File: src/rtl/pcpi_matrix_sequencer_if.sv
// Host command port plus PCPI initiator bus for the matrix sequencer.
// The master modport is the sequencer's view; slave is the host/coprocessor side.
interface pcpi_matrix_sequencer_if;
  logic        cmd_valid;
  logic        cmd_ready;
  logic [1:0]  cmd_op;
  logic [4:0]  cmd_addr;
  logic [15:0] cmd_data;
  logic        pcpi_valid;
  logic [31:0] pcpi_insn;
  logic        pcpi_wr;
  logic        pcpi_wait;
  logic        pcpi_ready;
  logic        busy;
  logic        done;
  logic        timeout;
  logic        err;

  modport master (
    input  cmd_valid, cmd_op, cmd_addr, cmd_data, pcpi_wr, pcpi_wait, pcpi_ready,
    output cmd_ready, pcpi_valid, pcpi_insn, busy, done, timeout, err
  );

  modport slave (
    output cmd_valid, cmd_op, cmd_addr, cmd_data, pcpi_wr, pcpi_wait, pcpi_ready,
    input  cmd_ready, pcpi_valid, pcpi_insn, busy, done, timeout, err
  );
endinterface

File: src/rtl/pcpi_matrix_sequencer.sv
// Queues host commands and replays them as custom-0 PCPI instructions to the
// 3x3 matrix coprocessor, tracking run completion with a bounded wait.
module pcpi_matrix_sequencer #(
  parameter int FIFO_DEPTH = 4,
  parameter int TIMEOUT    = 31
) (
  input  logic                           clk,
  input  logic                           resetn,
  pcpi_matrix_sequencer_if.master        bus
);
  localparam int AW = (FIFO_DEPTH > 1) ? $clog2(FIFO_DEPTH) : 1;
  localparam int TW = (TIMEOUT > 0) ? $clog2(TIMEOUT + 1) : 1;
  localparam logic [AW-1:0] PTR_ONE = 1;
  localparam logic [AW:0]   CNT_ONE = 1;
  localparam logic [AW:0]   CNT_FULL = (AW+1)'(FIFO_DEPTH);
  localparam logic [TW-1:0] TMR_ONE = 1;
  localparam logic [TW-1:0] TMR_LIMIT = TW'(TIMEOUT);
  localparam logic [6:0]    OPC_CUSTOM0 = 7'b0001011;
  localparam logic [1:0]    OP_LOAD = 2'b00;
  localparam logic [1:0]    OP_STOP = 2'b01;
  localparam logic [1:0]    OP_RUN  = 2'b10;

  typedef enum logic [2:0] {S_IDLE, S_ISSUE, S_GAP, S_RUN_GUARD, S_RUN_WAIT} state_t;

  state_t        state_q, state_d;
  logic [22:0]   fifo_mem_q [FIFO_DEPTH];
  logic [AW-1:0] wr_ptr_q, wr_ptr_d, rd_ptr_q, rd_ptr_d;
  logic [AW:0]   count_q, count_d;
  logic [TW-1:0] timer_q, timer_d;
  logic          pcpi_valid_q, pcpi_valid_d;
  logic [31:0]   pcpi_insn_q, pcpi_insn_d;
  logic          done_q, done_d, timeout_q, timeout_d, err_q, err_d;

  logic          fifo_empty, fifo_full, push, pop;
  logic [1:0]    head_op;
  logic [4:0]    head_addr;
  logic [15:0]   head_data;
  logic          head_illegal, issued_run, timer_expired;
  logic          unused_status;

  function automatic logic [31:0] encode(input logic [1:0] op, input logic [4:0] addr,
                                         input logic [15:0] data);
    logic [31:0] insn;
    case (op)
      OP_LOAD: insn = {1'b0, data, 3'b000, addr, OPC_CUSTOM0};
      OP_STOP: insn = {1'b0, 16'h0000, 3'b101, 5'h00, OPC_CUSTOM0};
      OP_RUN:  insn = {1'b0, 16'h0000, 3'b111, 5'h00, OPC_CUSTOM0};
      default: insn = 32'h0000_0000;
    endcase
    return insn;
  endfunction

  assign fifo_empty = (count_q == '0);
  assign fifo_full  = (count_q == CNT_FULL);
  assign push       = bus.cmd_valid && !fifo_full;
  assign {head_op, head_addr, head_data} = fifo_mem_q[rd_ptr_q];
  assign head_illegal  = (head_op == 2'b11) || ((head_op == OP_LOAD) && (head_addr > 5'd27));
  // The instruction register still holds the word just issued, so it tells ISSUE where to go.
  assign issued_run    = (pcpi_insn_q[14:12] == 3'b111);
  assign timer_expired = (timer_q == TMR_LIMIT);
  assign unused_status = bus.pcpi_wr ^ bus.pcpi_wait;

  always_ff @(posedge clk) begin
    if (push) fifo_mem_q[wr_ptr_q] <= {bus.cmd_op, bus.cmd_addr, bus.cmd_data};
  end

  always_comb begin
    wr_ptr_d = wr_ptr_q;
    rd_ptr_d = rd_ptr_q;
    count_d  = count_q;
    if (push) wr_ptr_d = wr_ptr_q + PTR_ONE;
    if (pop)  rd_ptr_d = rd_ptr_q + PTR_ONE;
    case ({push, pop})
      2'b10:   count_d = count_q + CNT_ONE;
      2'b01:   count_d = count_q - CNT_ONE;
      default: count_d = count_q;
    endcase
  end

  // State register (all flops).
  always_ff @(posedge clk) begin
    if (!resetn) begin
      state_q      <= S_IDLE;
      wr_ptr_q     <= '0;
      rd_ptr_q     <= '0;
      count_q      <= '0;
      timer_q      <= '0;
      pcpi_valid_q <= 1'b0;
      pcpi_insn_q  <= 32'h0000_0000;
      done_q       <= 1'b0;
      timeout_q    <= 1'b0;
      err_q        <= 1'b0;
    end else begin
      state_q      <= state_d;
      wr_ptr_q     <= wr_ptr_d;
      rd_ptr_q     <= rd_ptr_d;
      count_q      <= count_d;
      timer_q      <= timer_d;
      pcpi_valid_q <= pcpi_valid_d;
      pcpi_insn_q  <= pcpi_insn_d;
      done_q       <= done_d;
      timeout_q    <= timeout_d;
      err_q        <= err_d;
    end
  end

  // Next-state logic.
  always_comb begin
    state_d = state_q;
    case (state_q)
      S_IDLE:      if (!fifo_empty && !head_illegal) state_d = S_ISSUE;
      S_ISSUE:     state_d = issued_run ? S_RUN_GUARD : S_GAP;
      S_GAP:       state_d = S_IDLE;
      S_RUN_GUARD: state_d = S_RUN_WAIT;
      S_RUN_WAIT:  if (bus.pcpi_ready || timer_expired) state_d = S_IDLE;
      default:     state_d = S_IDLE;
    endcase
  end

  // Output / datapath logic.
  always_comb begin
    pop          = 1'b0;
    pcpi_valid_d = 1'b0;
    pcpi_insn_d  = pcpi_insn_q;
    done_d       = 1'b0;
    timeout_d    = 1'b0;
    err_d        = 1'b0;
    timer_d      = timer_q;
    case (state_q)
      S_IDLE: begin
        if (!fifo_empty) begin
          pop = 1'b1;
          if (head_illegal) begin
            err_d = 1'b1;
          end else begin
            pcpi_valid_d = 1'b1;
            pcpi_insn_d  = encode(head_op, head_addr, head_data);
          end
        end
      end
      // pcpi_ready here is the tail of the previous acknowledge, not this run's.
      S_RUN_GUARD: timer_d = '0;
      S_RUN_WAIT: begin
        timer_d = timer_q + TMR_ONE;
        if (bus.pcpi_ready)     done_d    = 1'b1;
        else if (timer_expired) timeout_d = 1'b1;
      end
      default: ;
    endcase
  end

  assign bus.cmd_ready  = !fifo_full;
  assign bus.pcpi_valid = pcpi_valid_q;
  assign bus.pcpi_insn  = pcpi_insn_q;
  assign bus.busy       = !fifo_empty || (state_q != S_IDLE);
  assign bus.done       = done_q;
  assign bus.timeout    = timeout_q;
  assign bus.err        = err_q;
endmodule
File: src/flat_wrapper.sv
// flat-port wrapper written by rule: the top's interface ports become plain ports
module pcpi_matrix_sequencer_flat 
#(
  parameter int FIFO_DEPTH = 4,
  parameter int TIMEOUT    = 31
)
  (clk, resetn, bus_cmd_valid, bus_cmd_op, bus_cmd_addr, bus_cmd_data, bus_pcpi_wr, bus_pcpi_wait, bus_pcpi_ready, bus_cmd_ready, bus_pcpi_valid, bus_pcpi_insn, bus_busy, bus_done, bus_timeout, bus_err);
  pcpi_matrix_sequencer_if bus_i ();
  input  logic clk;
  input  logic resetn;
  input wire logic [$bits(bus_i.cmd_valid)-1:0] bus_cmd_valid;
  input wire logic [$bits(bus_i.cmd_op)-1:0] bus_cmd_op;
  input wire logic [$bits(bus_i.cmd_addr)-1:0] bus_cmd_addr;
  input wire logic [$bits(bus_i.cmd_data)-1:0] bus_cmd_data;
  input wire logic [$bits(bus_i.pcpi_wr)-1:0] bus_pcpi_wr;
  input wire logic [$bits(bus_i.pcpi_wait)-1:0] bus_pcpi_wait;
  input wire logic [$bits(bus_i.pcpi_ready)-1:0] bus_pcpi_ready;
  output wire logic [$bits(bus_i.cmd_ready)-1:0] bus_cmd_ready;
  output wire logic [$bits(bus_i.pcpi_valid)-1:0] bus_pcpi_valid;
  output wire logic [$bits(bus_i.pcpi_insn)-1:0] bus_pcpi_insn;
  output wire logic [$bits(bus_i.busy)-1:0] bus_busy;
  output wire logic [$bits(bus_i.done)-1:0] bus_done;
  output wire logic [$bits(bus_i.timeout)-1:0] bus_timeout;
  output wire logic [$bits(bus_i.err)-1:0] bus_err;
  assign bus_i.cmd_valid = bus_cmd_valid;
  assign bus_i.cmd_op = bus_cmd_op;
  assign bus_i.cmd_addr = bus_cmd_addr;
  assign bus_i.cmd_data = bus_cmd_data;
  assign bus_i.pcpi_wr = bus_pcpi_wr;
  assign bus_i.pcpi_wait = bus_pcpi_wait;
  assign bus_i.pcpi_ready = bus_pcpi_ready;
  assign bus_cmd_ready = bus_i.cmd_ready;
  assign bus_pcpi_valid = bus_i.pcpi_valid;
  assign bus_pcpi_insn = bus_i.pcpi_insn;
  assign bus_busy = bus_i.busy;
  assign bus_done = bus_i.done;
  assign bus_timeout = bus_i.timeout;
  assign bus_err = bus_i.err;
  pcpi_matrix_sequencer #(.FIFO_DEPTH(FIFO_DEPTH), .TIMEOUT(TIMEOUT)) u_core (.clk(clk), .resetn(resetn), .bus(bus_i));
endmodule
File: config.mk
export PLATFORM = asap7
export DESIGN_NAME = pcpi_matrix_sequencer_flat
export DESIGN_NICKNAME = d
export VERILOG_FILES = /design/src/rtl/pcpi_matrix_sequencer_if.sv /design/src/rtl/pcpi_matrix_sequencer.sv /design/src/flat_wrapper.sv
export SDC_FILE = /design/constraint.sdc
export NUM_CORES = 1
export LEC_CHECK = 0
export BUFFER_PORTS_ARGS = -buffer_cell BUFx2_ASAP7_75t_R
export CORE_UTILIZATION = 50
export CORNER = BC
export CTS_CLUSTER_SIZE = 28
export DETAILED_ROUTE_END_ITERATION = 10
export GPL_TIMING_DRIVEN = 0
export PLACE_DENSITY = 0.72
export SLEW_MARGIN = 10
export SYNTH_ARGS = -nofsm -noshare
export SYNTH_HDL_FRONTEND = slang
export SYNTH_SLANG_ARGS = --single-unit
File: constraint.sdc
# times in ps, capacitances in fF
create_clock -name clk -period 200 [get_ports clk]
set_input_delay 20 -clock clk [delete_from_list [all_inputs] [get_ports clk]]
set_output_delay 20 -clock clk [all_outputs]
set_load 5 [all_outputs]
==> metrics.csv, run 1 <==
metric;value;unit
status;finished, violations left;
violations;setup timing;
m2Wirelength;749;um
wl_per_cell;1.96;um
ant_nets;0;
cts_tree;done;
dp_cells;851;
worst-path-max-fanout;10;
synth.most_common_cell;DFFHQNx1;
dpl_cell_area;97.6;um2
dp_slack;-32.6;ps
worst-setup-path-type;reg -> reg;
clock_sinks;137;
wl_m4;175;um
leakagePower;72.2;nW
netlist_instances;690;
die_h;15.4;um
worstSetupEndpointType;flop;
vias;6672;
relSlewSlack;0.817;
drt-pass1-iter-count;4;
synth_top_cell_by_area;DFFHQNx1;
layout-drive-gt1-share;0.459;
htreeDepth;4;
cts_buffer_depth;2;
gp_congestion;0.553;
final.min_clock_period;225;ps
finalHoldViolations;0;
rsz0062_at_grt;yes;
async_reset_ff_frac;0;
cp.required;252;ps
maxSlewViolCount;0;
finalPower;0.00477;W
nets;891;
synth_top_area_frac;0.443;
port_buffers;59;
post-route-period-util;1.13;
fp.dieW;15.4;um
clockRootBuffer;BUFx4;
antenna_cells;0;
clock_skew;4.23;ps
initialDrtViolationCount;93;
yosysUniqueCellTypes;37;
syn_to_final_growth;23.2;%
io_pins;67;
clkTransAtPathRegs;12;ps
rows;49;
maxCapViolations;0;
grt_pass1_wl;3000;um
yosys-top-cells-count;137 x DFFHQNx1, 80 x INVx1, 77 x NAND2x1, 70 x AO21x1, 53 x NOR2x1;
viasPerCell;6.86;
critical_path.startpoint_type;flop;
drt_wl_total;1900;um
cts_buffers;17;
ys_warn_count;1;
timing.fmax;4440;MHz
fp.coreArea;177;um2
peakVddDrop;9.83;mV
rr_worst_depth;8;
final.setup.tns;-526;ps
grt.total_usage;0.0984;
ys_seq_area_frac;0.443;
clk_latency;62;ps
netlist_area;90.3;um2
drc;0;
routed-wl-m3;930;um
die_area;238;um2
worst_pin_slew;58.7;ps
syn_area_per_cell;0.131;um2
hpwlAfterDp;1320;um
setup_viol;26;
final_cells;972;
synth_ff_type;DFFHQNx1;
hold_path_depth;5;
grt_remaining_overflow;0;
worstPathArrival;277;ps
grt_pass1_vias;6202;
design_area;111;um2
power_density;42900;nW/um2
synthTopCellsByArea;DFFHQNx1 44%, NAND2x1 7.5%, AO21x1 6.8%;
synth_seq_cells;137;
worst_slack;-25.3;ps
grt_max_degree;17;
min-delay-path-class;in -> reg;
start_util;0.510;
-- path summary, 6_finish.rpt --
kind | startpoint | end | slack (ps)
worst max-delay path | flop | u_core.bus.pcpi_insn[26] | -25
worst min-delay path | bus_pcpi_ready | u_core.bus.timeout | 2
worst max register to register | flop | u_core.bus.pcpi_insn[26] | -25
worst min register to register | u_core.bus.pcpi_insn[3] | u_core.bus.pcpi_insn[3] | 37
-- repair_timing --
action	in CTS	in global routing
pin swaps	6	3
hold endpoints to repair	102	0
setup endpoints to repair	88	100
hold buffers	75	0
cloned	0	1
gates resized for setup	28	21
setup buffers	7	8
-- registers in the layout, indices dropped and copies added (netlist names), named ones only --
| register | cells |
|---|---|
| u_core.bus.err | 1 |
| u_core.wr_ptr_q | 2 |
| u_core.state_q | 3 |
| u_core.bus.done | 1 |
| u_core.rd_ptr_q | 2 |
| u_core.bus.pcpi_insn | 24 |
| u_core.bus.timeout | 1 |
| u_core.count_q | 3 |
| u_core.timer_q | 5 |
| u_core.bus.pcpi_valid | 1 |
| u_core.fifo_mem_q | 92 |
-- per-layer routing --
metal,track usage,share of wire,vias to the layer above
M6,0,0,0
M5,0.0302,0.025,0
M4,0.0253,0.092,54
M7,0,0,-
M2,0.224,0.39,3601
M1,-,-,2637
M3,0.199,0.49,380
-- per-stage QoR --
stage	hold slack [ps]	utilization
3_3_place_gp	34.2	0.551
5_1_grt	0.320	0.628
3_5_place_dp	34.1	0.551
6_report	2.02	0.628
2_1_floorplan	19.5	-
4_1_cts	0.0872	0.619
-- power breakdown --
| group | switching, W | internal (W) | total [W] |
|---|---|---|---|
| Clock | 0.000432 | 0.000653 | 0.00108 |
| Combinational | 0.000904 | 0.000998 | 0.00190 |
| Sequential | 0.000199 | 0.00159 | 0.00179 |
-- cell families (layout without fill, tap and decap cells) --
family	count (synthesis)	after routing	share of synthesized area
simple gates	197	197	0.196
other cells	1	5	0.000484
compound gates	211	211	0.257
flops	137	137	0.443
xor+xnor	4	4	0.00711
buf+inv	140	320	0.0964
-- layout make-up --
type	instances	area (um2)
fill	893	66.0
multi-input combinational	412	41.9
sequential	137	40.0
timing repair buffer	150	11.3
buffer	57	6.02
clock buffer	22	4.51
inverter	82	3.66
tap	98	2.86
clock inverter	9	0.714
tie	5	0.219
-- worst max-delay path: stages, from the launching register on --
cell and delay (ps):
DFFHQNx1 41, BUFx12 23, BUFx12f 16, AND2x4 15, AO211x2 20, AND4x2 28, AO211x2 28, BUFx6f 18
AO32x2 21
-- layout by cell type (no fill, tap or decap), types with 3 or more instances in the layout --
cell	netlist	final
AND2x2	28	25
AND2x4	3	6
AND3x1	12	10
AND4x1	4	4
AO211x2	5	5
AO21x1	70	70
AO32x1	6	6
AO32x2	16	16
AOI211x1	5	5
AOI21x1	5	5
BUFx10	0	16
BUFx12	0	3
BUFx12f	3	5
BUFx2	51	162
BUFx3	0	28
BUFx4f	1	5
BUFx6f	3	8
DFFHQNx1	137	135
INVx1	80	80
INVx3	0	7
INVx5	0	3
NAND2x1	77	76
NOR2x1	53	53
OA211x2	44	44
OA21x2	50	50
OAI21x1	6	6
OR2x2	3	3
OR3x1	11	11
TIELOx1	1	5
XNOR2x2	3	3
No activity file was read; power rests on OpenSTA's default activity.
==> run 2, diff against run 1 <==
--- a/config.mk
+++ b/config.mk
@@ -12,6 +12,7 @@
 export DETAILED_ROUTE_END_ITERATION = 10
 export GPL_TIMING_DRIVEN = 0
 export PLACE_DENSITY = 0.72
+export REMOVE_ABC_BUFFERS = 1
 export SLEW_MARGIN = 10
 export SYNTH_ARGS = -nofsm -noshare
 export SYNTH_HDL_FRONTEND = slang
==> constraint.sdc (replaced) <==
# times in ps, capacitances in fF
create_clock -name clk -period 200 [get_ports clk]
set_input_delay 10 -clock clk [delete_from_list [all_inputs] [get_ports clk]]
set_output_delay 10 -clock clk [all_outputs]
set_load 5 [all_outputs]
==> run 2 against run 1 <==
  * Setup slack got worse by 0.90 ps
  * Sequential share of layout area decreased by 0.57 points
  * The run still ends with setup timing unresolved
  * Via count decreased by 0.91%
  * Clock-buffer cell count unchanged
  * Clock skew increased by 0.22 ps
  * Sequential power about the same
  * Flip-flop and latch count unchanged
  * Clock power increased by 12%
  * Routed wire length decreased by 0.16%
  * Global-route usage decreased by 0.098 points
  * Die area unchanged
  * Design area increased by 1.9%
==> metrics.csv, run 2 (same netlist as run 1, synthesis figures left out) <==
metric;value;unit;change
status;finished, violations left;;
violations;setup timing;;
maxCapViolations;0;;unchanged
hpwlAfterDp;1000;um;-24%
final.min_clock_period;226;ps;+0.896 ps
port_buffers;59;;unchanged
m2Wirelength;702;um;-6.3%
fp.coreArea;177;um2;unchanged
sw_frac_of_total;0.333;;+0.0113
worstPathArrival;279;ps;+2 ps
cp.required;253;ps;about the same
rr_worst_depth;7;;-1
maxSlewViolCount;0;;unchanged
worst-path-max-fanout;6;;-4
syn_to_final_growth;25.5;%;
p_sw;0.00168;W;+9.4%
cts_buffer_depth;2;;unchanged
viasPerCell;6.84;;-0.30%
grt_remaining_overflow;0;;unchanged
mostFrequentLayoutCells;153 x BUFx2, 130 x DFFHQNx1, 80 x INVx1, 74 x NAND2x1, 70 x AO21x1;;
timing.fmax;4420;MHz;-0.40%
drc;0;;unchanged
leakagePower;73.7;nW;+2.0%
drt-pass1-iter-count;5;;+1
grt_max_degree;59;;+42
routed-wl-m3;974;um;+4.7%
routed.top_layer;M5;;
p_int;0.00336;W;+3.9%
clock_skew;4.45;ps;+0.224 ps
relSlewSlack;0.498;;-0.318
htreeDepth;4;;unchanged
drt_wl_total;1900;um;-0.16%
worst_pin_slew;161;ps;+102 ps
worstPathCellList;BUFx16f > NAND2x1 > OA211x2 > OA222x2 > BUFx6f > AO211x2 > AO32x2;;
rows;49;;unchanged
io_pins;67;;unchanged
initialDrtViolationCount;116;;+25%
hold_path_depth;5;;unchanged
worstSetupEndpointType;flop;;
worst_slack;-26.2;ps;-0.896 ps
start_util;0.510;;unchanged
die_h;15.4;um;unchanged
clk_latency;63;ps;about the same
cp-endpoint;u_core.bus.pcpi_insn[23];;
peakVddDrop;11.7;mV;+19%
cts_tree;done;;
regMostFlops;u_core.fifo_mem_q;;
setup_viol;29;;+12%
grt_pass1_vias;6271;;+1.1%
design_area;113;um2;+1.9%
ff2ff_setup_slack;-26;ps;about the same
nets;884;;-0.79%
ant_nets;0;;unchanged
critical_path.startpoint_type;flop;;
die_area;238;um2;unchanged
grt.total_usage;0.0975;;-0.000976
gp_congestion;0.540;;-2.4%
cpMaxStageDelayCell;DFFHQNx3;;
worst-setup-path-type;reg -> reg;;
clock_sinks;137;;unchanged
grt_pass1_wl;3000;um;about the same
dpl_cell_area;93.7;um2;-4.0%
wl_m4;177;um;+1.1%
layout-drive-gt1-share;0.468;;+0.00893
vias;6611;;-0.91%
p_comb_frac;0.400;;+0.002
post-route-period-util;1.13;;+0.00448
rsz0062_at_grt;yes;;
p_clk_frac;0.240;;+0.013
clkTransAtPathRegs;13;ps;+2 ps
finalHoldViolations;0;;unchanged
fp.dieW;15.4;um;unchanged
seq_power_share;0.360;;-0.014
power_density;44500;nW/um2;+3.7%
largest_reg_flops;92;;unchanged
min-delay-path-class;in -> reg;;
r2r_end;u_core.bus.pcpi_insn[23];;
fin_util;0.639;;+0.0118
slowest_delay;58;ps;+17 ps
clockRootBuffer;BUFx4;;
cts_buffers;17;;unchanged
wl_per_cell;1.97;um;+0.46%
antenna_cells;0;;unchanged
layout_commonest_cell;BUFx2;;
run 2: area by class of cell:
type / instances / area (um2)
fill: 824 / 63.9
multi-input combinational: 418 / 43.3
sequential: 137 / 40.1
timing repair buffer: 193 / 16.5
clock buffer: 22 / 4.83
inverter: 82 / 3.72
tap: 98 / 2.86
clock inverter: 10 / 1.71
tie: 5 / 0.219
timing repair inverter: 1 / 0.0875
run 2: worst max-delay path: cells and delay by family, from the launching register on:
kind                   cells  cell delay, ps
AND/OR/NAND/NOR            1               9
flip-flops                 1              58
AO/OA/AOI/OAI              4             105
buffers and inverters      2              39
run 2: timing repair:
action,CTS,global route
pin swaps,10,9
gates resized for setup,29,12
setup buffers,28,6
cloned,8,1
endpoints found under the hold margin,99,2
hold buffers,92,2
setup endpoints to repair,118,76
run 2: power groups by stage:
stage / logic (W) / clock network (W) / registers (W)
after global routing: 0.00209 / 0.00125 / 0.00183
after detailed placement: 0.00157 / 0 / 0.00188
after CTS: 0.00195 / 0.00122 / 0.00181
after global placement: 0.00153 / 0 / 0.00192
final: 0.00202 / 0.00121 / 0.00182
after floorplan: 0.00132 / 0 / 0.00188
run 2: metrics by stage:
step	hold WS, ps	instances	setup slack (ps)	setup TNS (ps)	total power (W)
5_1_grt	0.140	966	-28.8	-691	0.00518
3_3_place_gp	23.8	793	-279	-11222	0.00345
3_5_place_dp	23.9	797	-160	-6466	0.00345
4_1_cts	0.132	957	-20.0	-417	0.00498
6_report	0.111	966	-26.2	-606	0.00504
2_1_floorplan	9.46	636	-212	-7240	0.00321
run 2: metal layers:
| layer | up-vias | GRT usage |
|---|---|---|
| M7 | - | 0 |
| M6 | 0 | 0 |
| M5 | 0 | 0.0258 |
| M4 | 48 | 0.0293 |
| M3 | 319 | 0.209 |
| M2 | 3608 | 0.208 |
| M1 | 2636 | - |
run 2: worst min path at each step:
| stage | start | to | slack, ps |
|---|---|---|---|
| after floorplan | resetn | flop | 9 |
| after global placement | bus_pcpi_ready | u_core.bus.done | 24 |
| after detailed placement | bus_pcpi_ready | u_core.bus.done | 24 |
| after CTS | bus_cmd_addr[1] | u_core.fifo_mem_q[3][17] | 0.1 |
| after global routing | bus_cmd_op[1] | u_core.fifo_mem_q[1][22] | 0.1 |
| final | bus_cmd_addr[1] | u_core.fifo_mem_q[3][17] | 0.1 |
==> run 3, diff against run 2 <==
--- a/config.mk
+++ b/config.mk
@@ -5,13 +5,14 @@
 export SDC_FILE = /design/constraint.sdc
 export NUM_CORES = 1
 export LEC_CHECK = 0
+export ABC_AREA = 1
 export BUFFER_PORTS_ARGS = -buffer_cell BUFx2_ASAP7_75t_R
 export CORE_UTILIZATION = 50
 export CORNER = BC
 export CTS_CLUSTER_SIZE = 28
 export DETAILED_ROUTE_END_ITERATION = 10
 export GPL_TIMING_DRIVEN = 0
-export PLACE_DENSITY = 0.72
+export PLACE_DENSITY = 0.71
 export REMOVE_ABC_BUFFERS = 1
 export SLEW_MARGIN = 10
 export SYNTH_ARGS = -nofsm -noshare
==> run 3 against run 2 <==
  * The run still ends with setup timing unresolved
  * Total power increased by 2.2%
  * Fmax decreased by 1.3%
  * Setup slack got worse by 3.0 ps
  * Sequential share of layout area decreased by 1.0 points
  * Final cell count increased by 3.0%
  * Routed wire length increased by 8.8%
  * Design area increased by 2.8%
  * Register-to-register slack got worse by 3 ps
  * Critical path depth increased by 5
  * Synthesized cell count increased by 1.0%
  * Clock power decreased by 18%
  * Critical path type unchanged
  * Flip-flop and latch count unchanged
  * Largest cell class unchanged
==> metrics.csv, run 3 <==
metric;value;unit;change
regMostFlops;u_core.fifo_mem_q;;
gp_congestion;0.556;;+2.9%
ys_seq_area_frac;0.433;;-0.00910
relSlewSlack;0.192;;-0.306
vias;6795;;+2.8%
clock_sinks;137;;unchanged
drt-pass1-iter-count;4;;-1
m2Wirelength;742;um;+5.7%
fp.dieW;15.6;um;+0.91%
worst_slack;-29.2;ps;-3.04 ps
worst-path-max-fanout;7;;+1
netlist_area;92.2;um2;+2.1%
worst_pin_slew;258;ps;+97.9 ps
critical_path.startpoint_type;flop;;
design_area;116;um2;+2.8%
final.setup.tns;-648;ps;-41.7 ps
worstSetupEndpointType;flop;;
rr_worst_depth;12;;+5
die_area;243;um2;+1.8%
clock_skew;7.79;ps;+3.34 ps
fp.coreArea;179;um2;+0.81%
wl_m4;231;um;+31%
rows;49;;unchanged
worstPathArrival;276;ps;-3 ps
min-delay-path-class;in -> reg;;
ff2ff_setup_slack;-29;ps;-3 ps
post-route-period-util;1.15;;+0.0152
dpl_cell_area;95.7;um2;+2.1%
power_density;44200;nW/um2;-0.62%
synthTopCellsByArea;DFFHQNx1 43%, NAND2x1 13%, NOR2x1 7.6%;;
syn_area_per_cell;0.132;um2;+1.1%
r2r_end;u_core.bus.pcpi_insn[30];;
cts_buffer_depth;2;;unchanged
clkTransAtPathRegs;11;ps;-2 ps
layout-drive-gt1-share;0.388;;-0.0798
routed-wl-m3;1040;um;+6.6%
async_reset_ff_frac;0;;unchanged
fill_cells;850;;+3.2%
final_cells;995;;+3.0%
cts_tree;done;;
die_h;15.6;um;+0.91%
timing.fmax;4360;MHz;-1.3%
peakVddDrop;14.2;mV;+22%
setup_viol;33;;+14%
antenna_cells;0;;unchanged
port_buffers;59;;unchanged
nets;916;;+3.6%
yosysUniqueCellTypes;33;;-11%
initialDrtViolationCount;117;;+0.86%
synth_ff_type;DFFHQNx1;;
hpwlAfterDp;975;um;-2.6%
syn_to_final_growth;26.4;%;
grt_pass1_wl;3200;um;+6.5%
yosys-top-cells-count;137 x DFFHQNx1, 133 x NAND2x1, 80 x NOR2x1, 53 x AO21x1, 49 x AOI21x1;;
start_util;0.516;;+0.00654
ys_warn_count;1;;unchanged
cts_buffers;17;;unchanged
synth_top_cell_by_area;DFFHQNx1;;
wl_per_cell;2.08;um;+5.6%
htreeDepth;4;;unchanged
largest_reg_flops;92;;unchanged
grt_max_degree;33;;-44%
viasPerCell;6.83;;-0.21%
finalHoldViolations;0;;unchanged
clockRootBuffer;BUFx4;;
leakagePower;73.7;nW;about the same
timing.hold.ws;0.606;ps;+0.494 ps
status;finished, violations left;;
synth.most_common_cell;DFFHQNx1;;
mostFrequentLayoutCells;158 x BUFx2, 134 x DFFHQNx1, 125 x NAND2x1, 70 x NOR2x1, 53 x AO21x1;;
io_pins;67;;unchanged
drc;0;;unchanged
final.min_clock_period;229;ps;+3.04 ps
maxCapViolations;0;;unchanged
grt_remaining_overflow;0;;unchanged
drt_wl_total;2070;um;+8.8%
synth_top_area_frac;0.433;;-0.00910
dp_slack;-225;ps;-65.0 ps
clk_latency;65;ps;+2 ps
cp.required;247;ps;-6 ps
violations;setup timing;;
grt_pass1_vias;6352;;+1.3%
synth_seq_cells;137;;unchanged
worst-setup-path-type;reg -> reg;;
grt.total_usage;0.104;;+0.00695
netlist_instances;697;;+1.0%
ant_nets;0;;unchanged
rsz0062_at_grt;yes;;
layout_commonest_cell;BUFx2;;
dp_cells;810;;+1.6%
cp-endpoint;u_core.bus.pcpi_insn[30];;
maxSlewViolCount;0;;unchanged
[run 3: cell count changes after synthesis, sizes merged, moves of 5 or more]
cell	change
AND3	-7
BUF	-8
OR3	-10
OAI21	+31
NAND2	+61
AND2	-23
AOI21	+44
AO211	-5
AOI211	-5
INV	-31
OA211	-40
NOR2	+32
AO21	-17
[run 3: kinds of logic after synthesis]
group | synth area share
AOI/OAI and AO/OA | 0.245
other | 0.000475
xor gates and xnor gates | 0.00174
buffers and inverters | 0.0750
DFF | 0.433
and+or+nand+nor | 0.244
[run 3: how the worst min path moves through the flow]
stage / startpoint / cells after the start / to / slack (ps)
after floorplan: resetn / 2 / u_core.state_q[0] / 9
after global placement: bus_pcpi_ready / 2 / u_core.bus.done / 23
after detailed placement: bus_pcpi_ready / 2 / u_core.bus.done / 24
after CTS: bus_cmd_data[0] / 5 / u_core.fifo_mem_q[2][0] / 0.01
after global routing: bus_cmd_data[0] / 5 / u_core.fifo_mem_q[2][0] / 0.002
final: bus_cmd_data[0] / 5 / u_core.fifo_mem_q[2][0] / 0.6
[run 3: critical path, cell delays in order, from the launching register on]
cell and delay [ps]:
DFFHQNx3 54, BUFx16f 22, CKINVDCx16 8, NOR2x2 8, NOR2x1 9, NOR2x1 14, NOR2x1 13, INVx3 13
BUFx6f 16, NOR3x2 11, BUFx6f 18, NAND2x1 9, AOI21x1 8
[run 3: what timing repair did]
action / in CTS / in global routing
setup buffers: 33 / 9
setup endpoints to repair: 126 / 80
pin swaps: 32 / 7
hold buffers: 83 / 12
cloned: 18 / 2
endpoints found under the hold margin: 113 / 36
resized for setup: 49 / 19
[run 3: layout make-up]
class	instances	area [um2]	area share
multi-input cells	470	48.4	0.415
flip-flops and latches	137	40.0	0.344
repair buffers	200	16.9	0.145
clock buffers	28	4.59	0.0394
inverters	51	2.92	0.0250
well taps	98	2.86	0.0245
repair inverters	5	0.496	0.00426
tie cells	5	0.219	0.00188
clock inverters	1	0.0729	0.000626
[run 3: power breakdown]
group | switching, W | leakage [nW] | total [W] | internal, W
Sequential | 0.000223 | 21.1 | 0.00175 | 0.00152
Combinational | 0.00140 | 48.4 | 0.00241 | 0.00102
Clock | 0.000387 | 4.18 | 0.000993 | 0.000607
Total | 0.00201 | 73.7 | 0.00515 | 0.00315
[run 3: per-stage QoR]
| step | util | power, W |
|---|---|---|
| after floorplan | - | 0.00335 |
| after global placement | 0.532 | 0.00345 |
| after detailed placement | 0.536 | 0.00362 |
| after CTS | 0.637 | 0.00504 |
| after global routing | 0.652 | 0.00529 |
| final | 0.652 | 0.00515 |
[run 3: per-layer routing]
metal | vias up | GRT usage | part of all wire
M7 | - | 0 | 0
M6 | 0 | 0 | 0
M5 | 0 | 0.0254 | 0.027
M4 | 47 | 0.0293 | 0.11
M3 | 400 | 0.219 | 0.50
M2 | 3686 | 0.232 | 0.36
M1 | 2662 | - | -
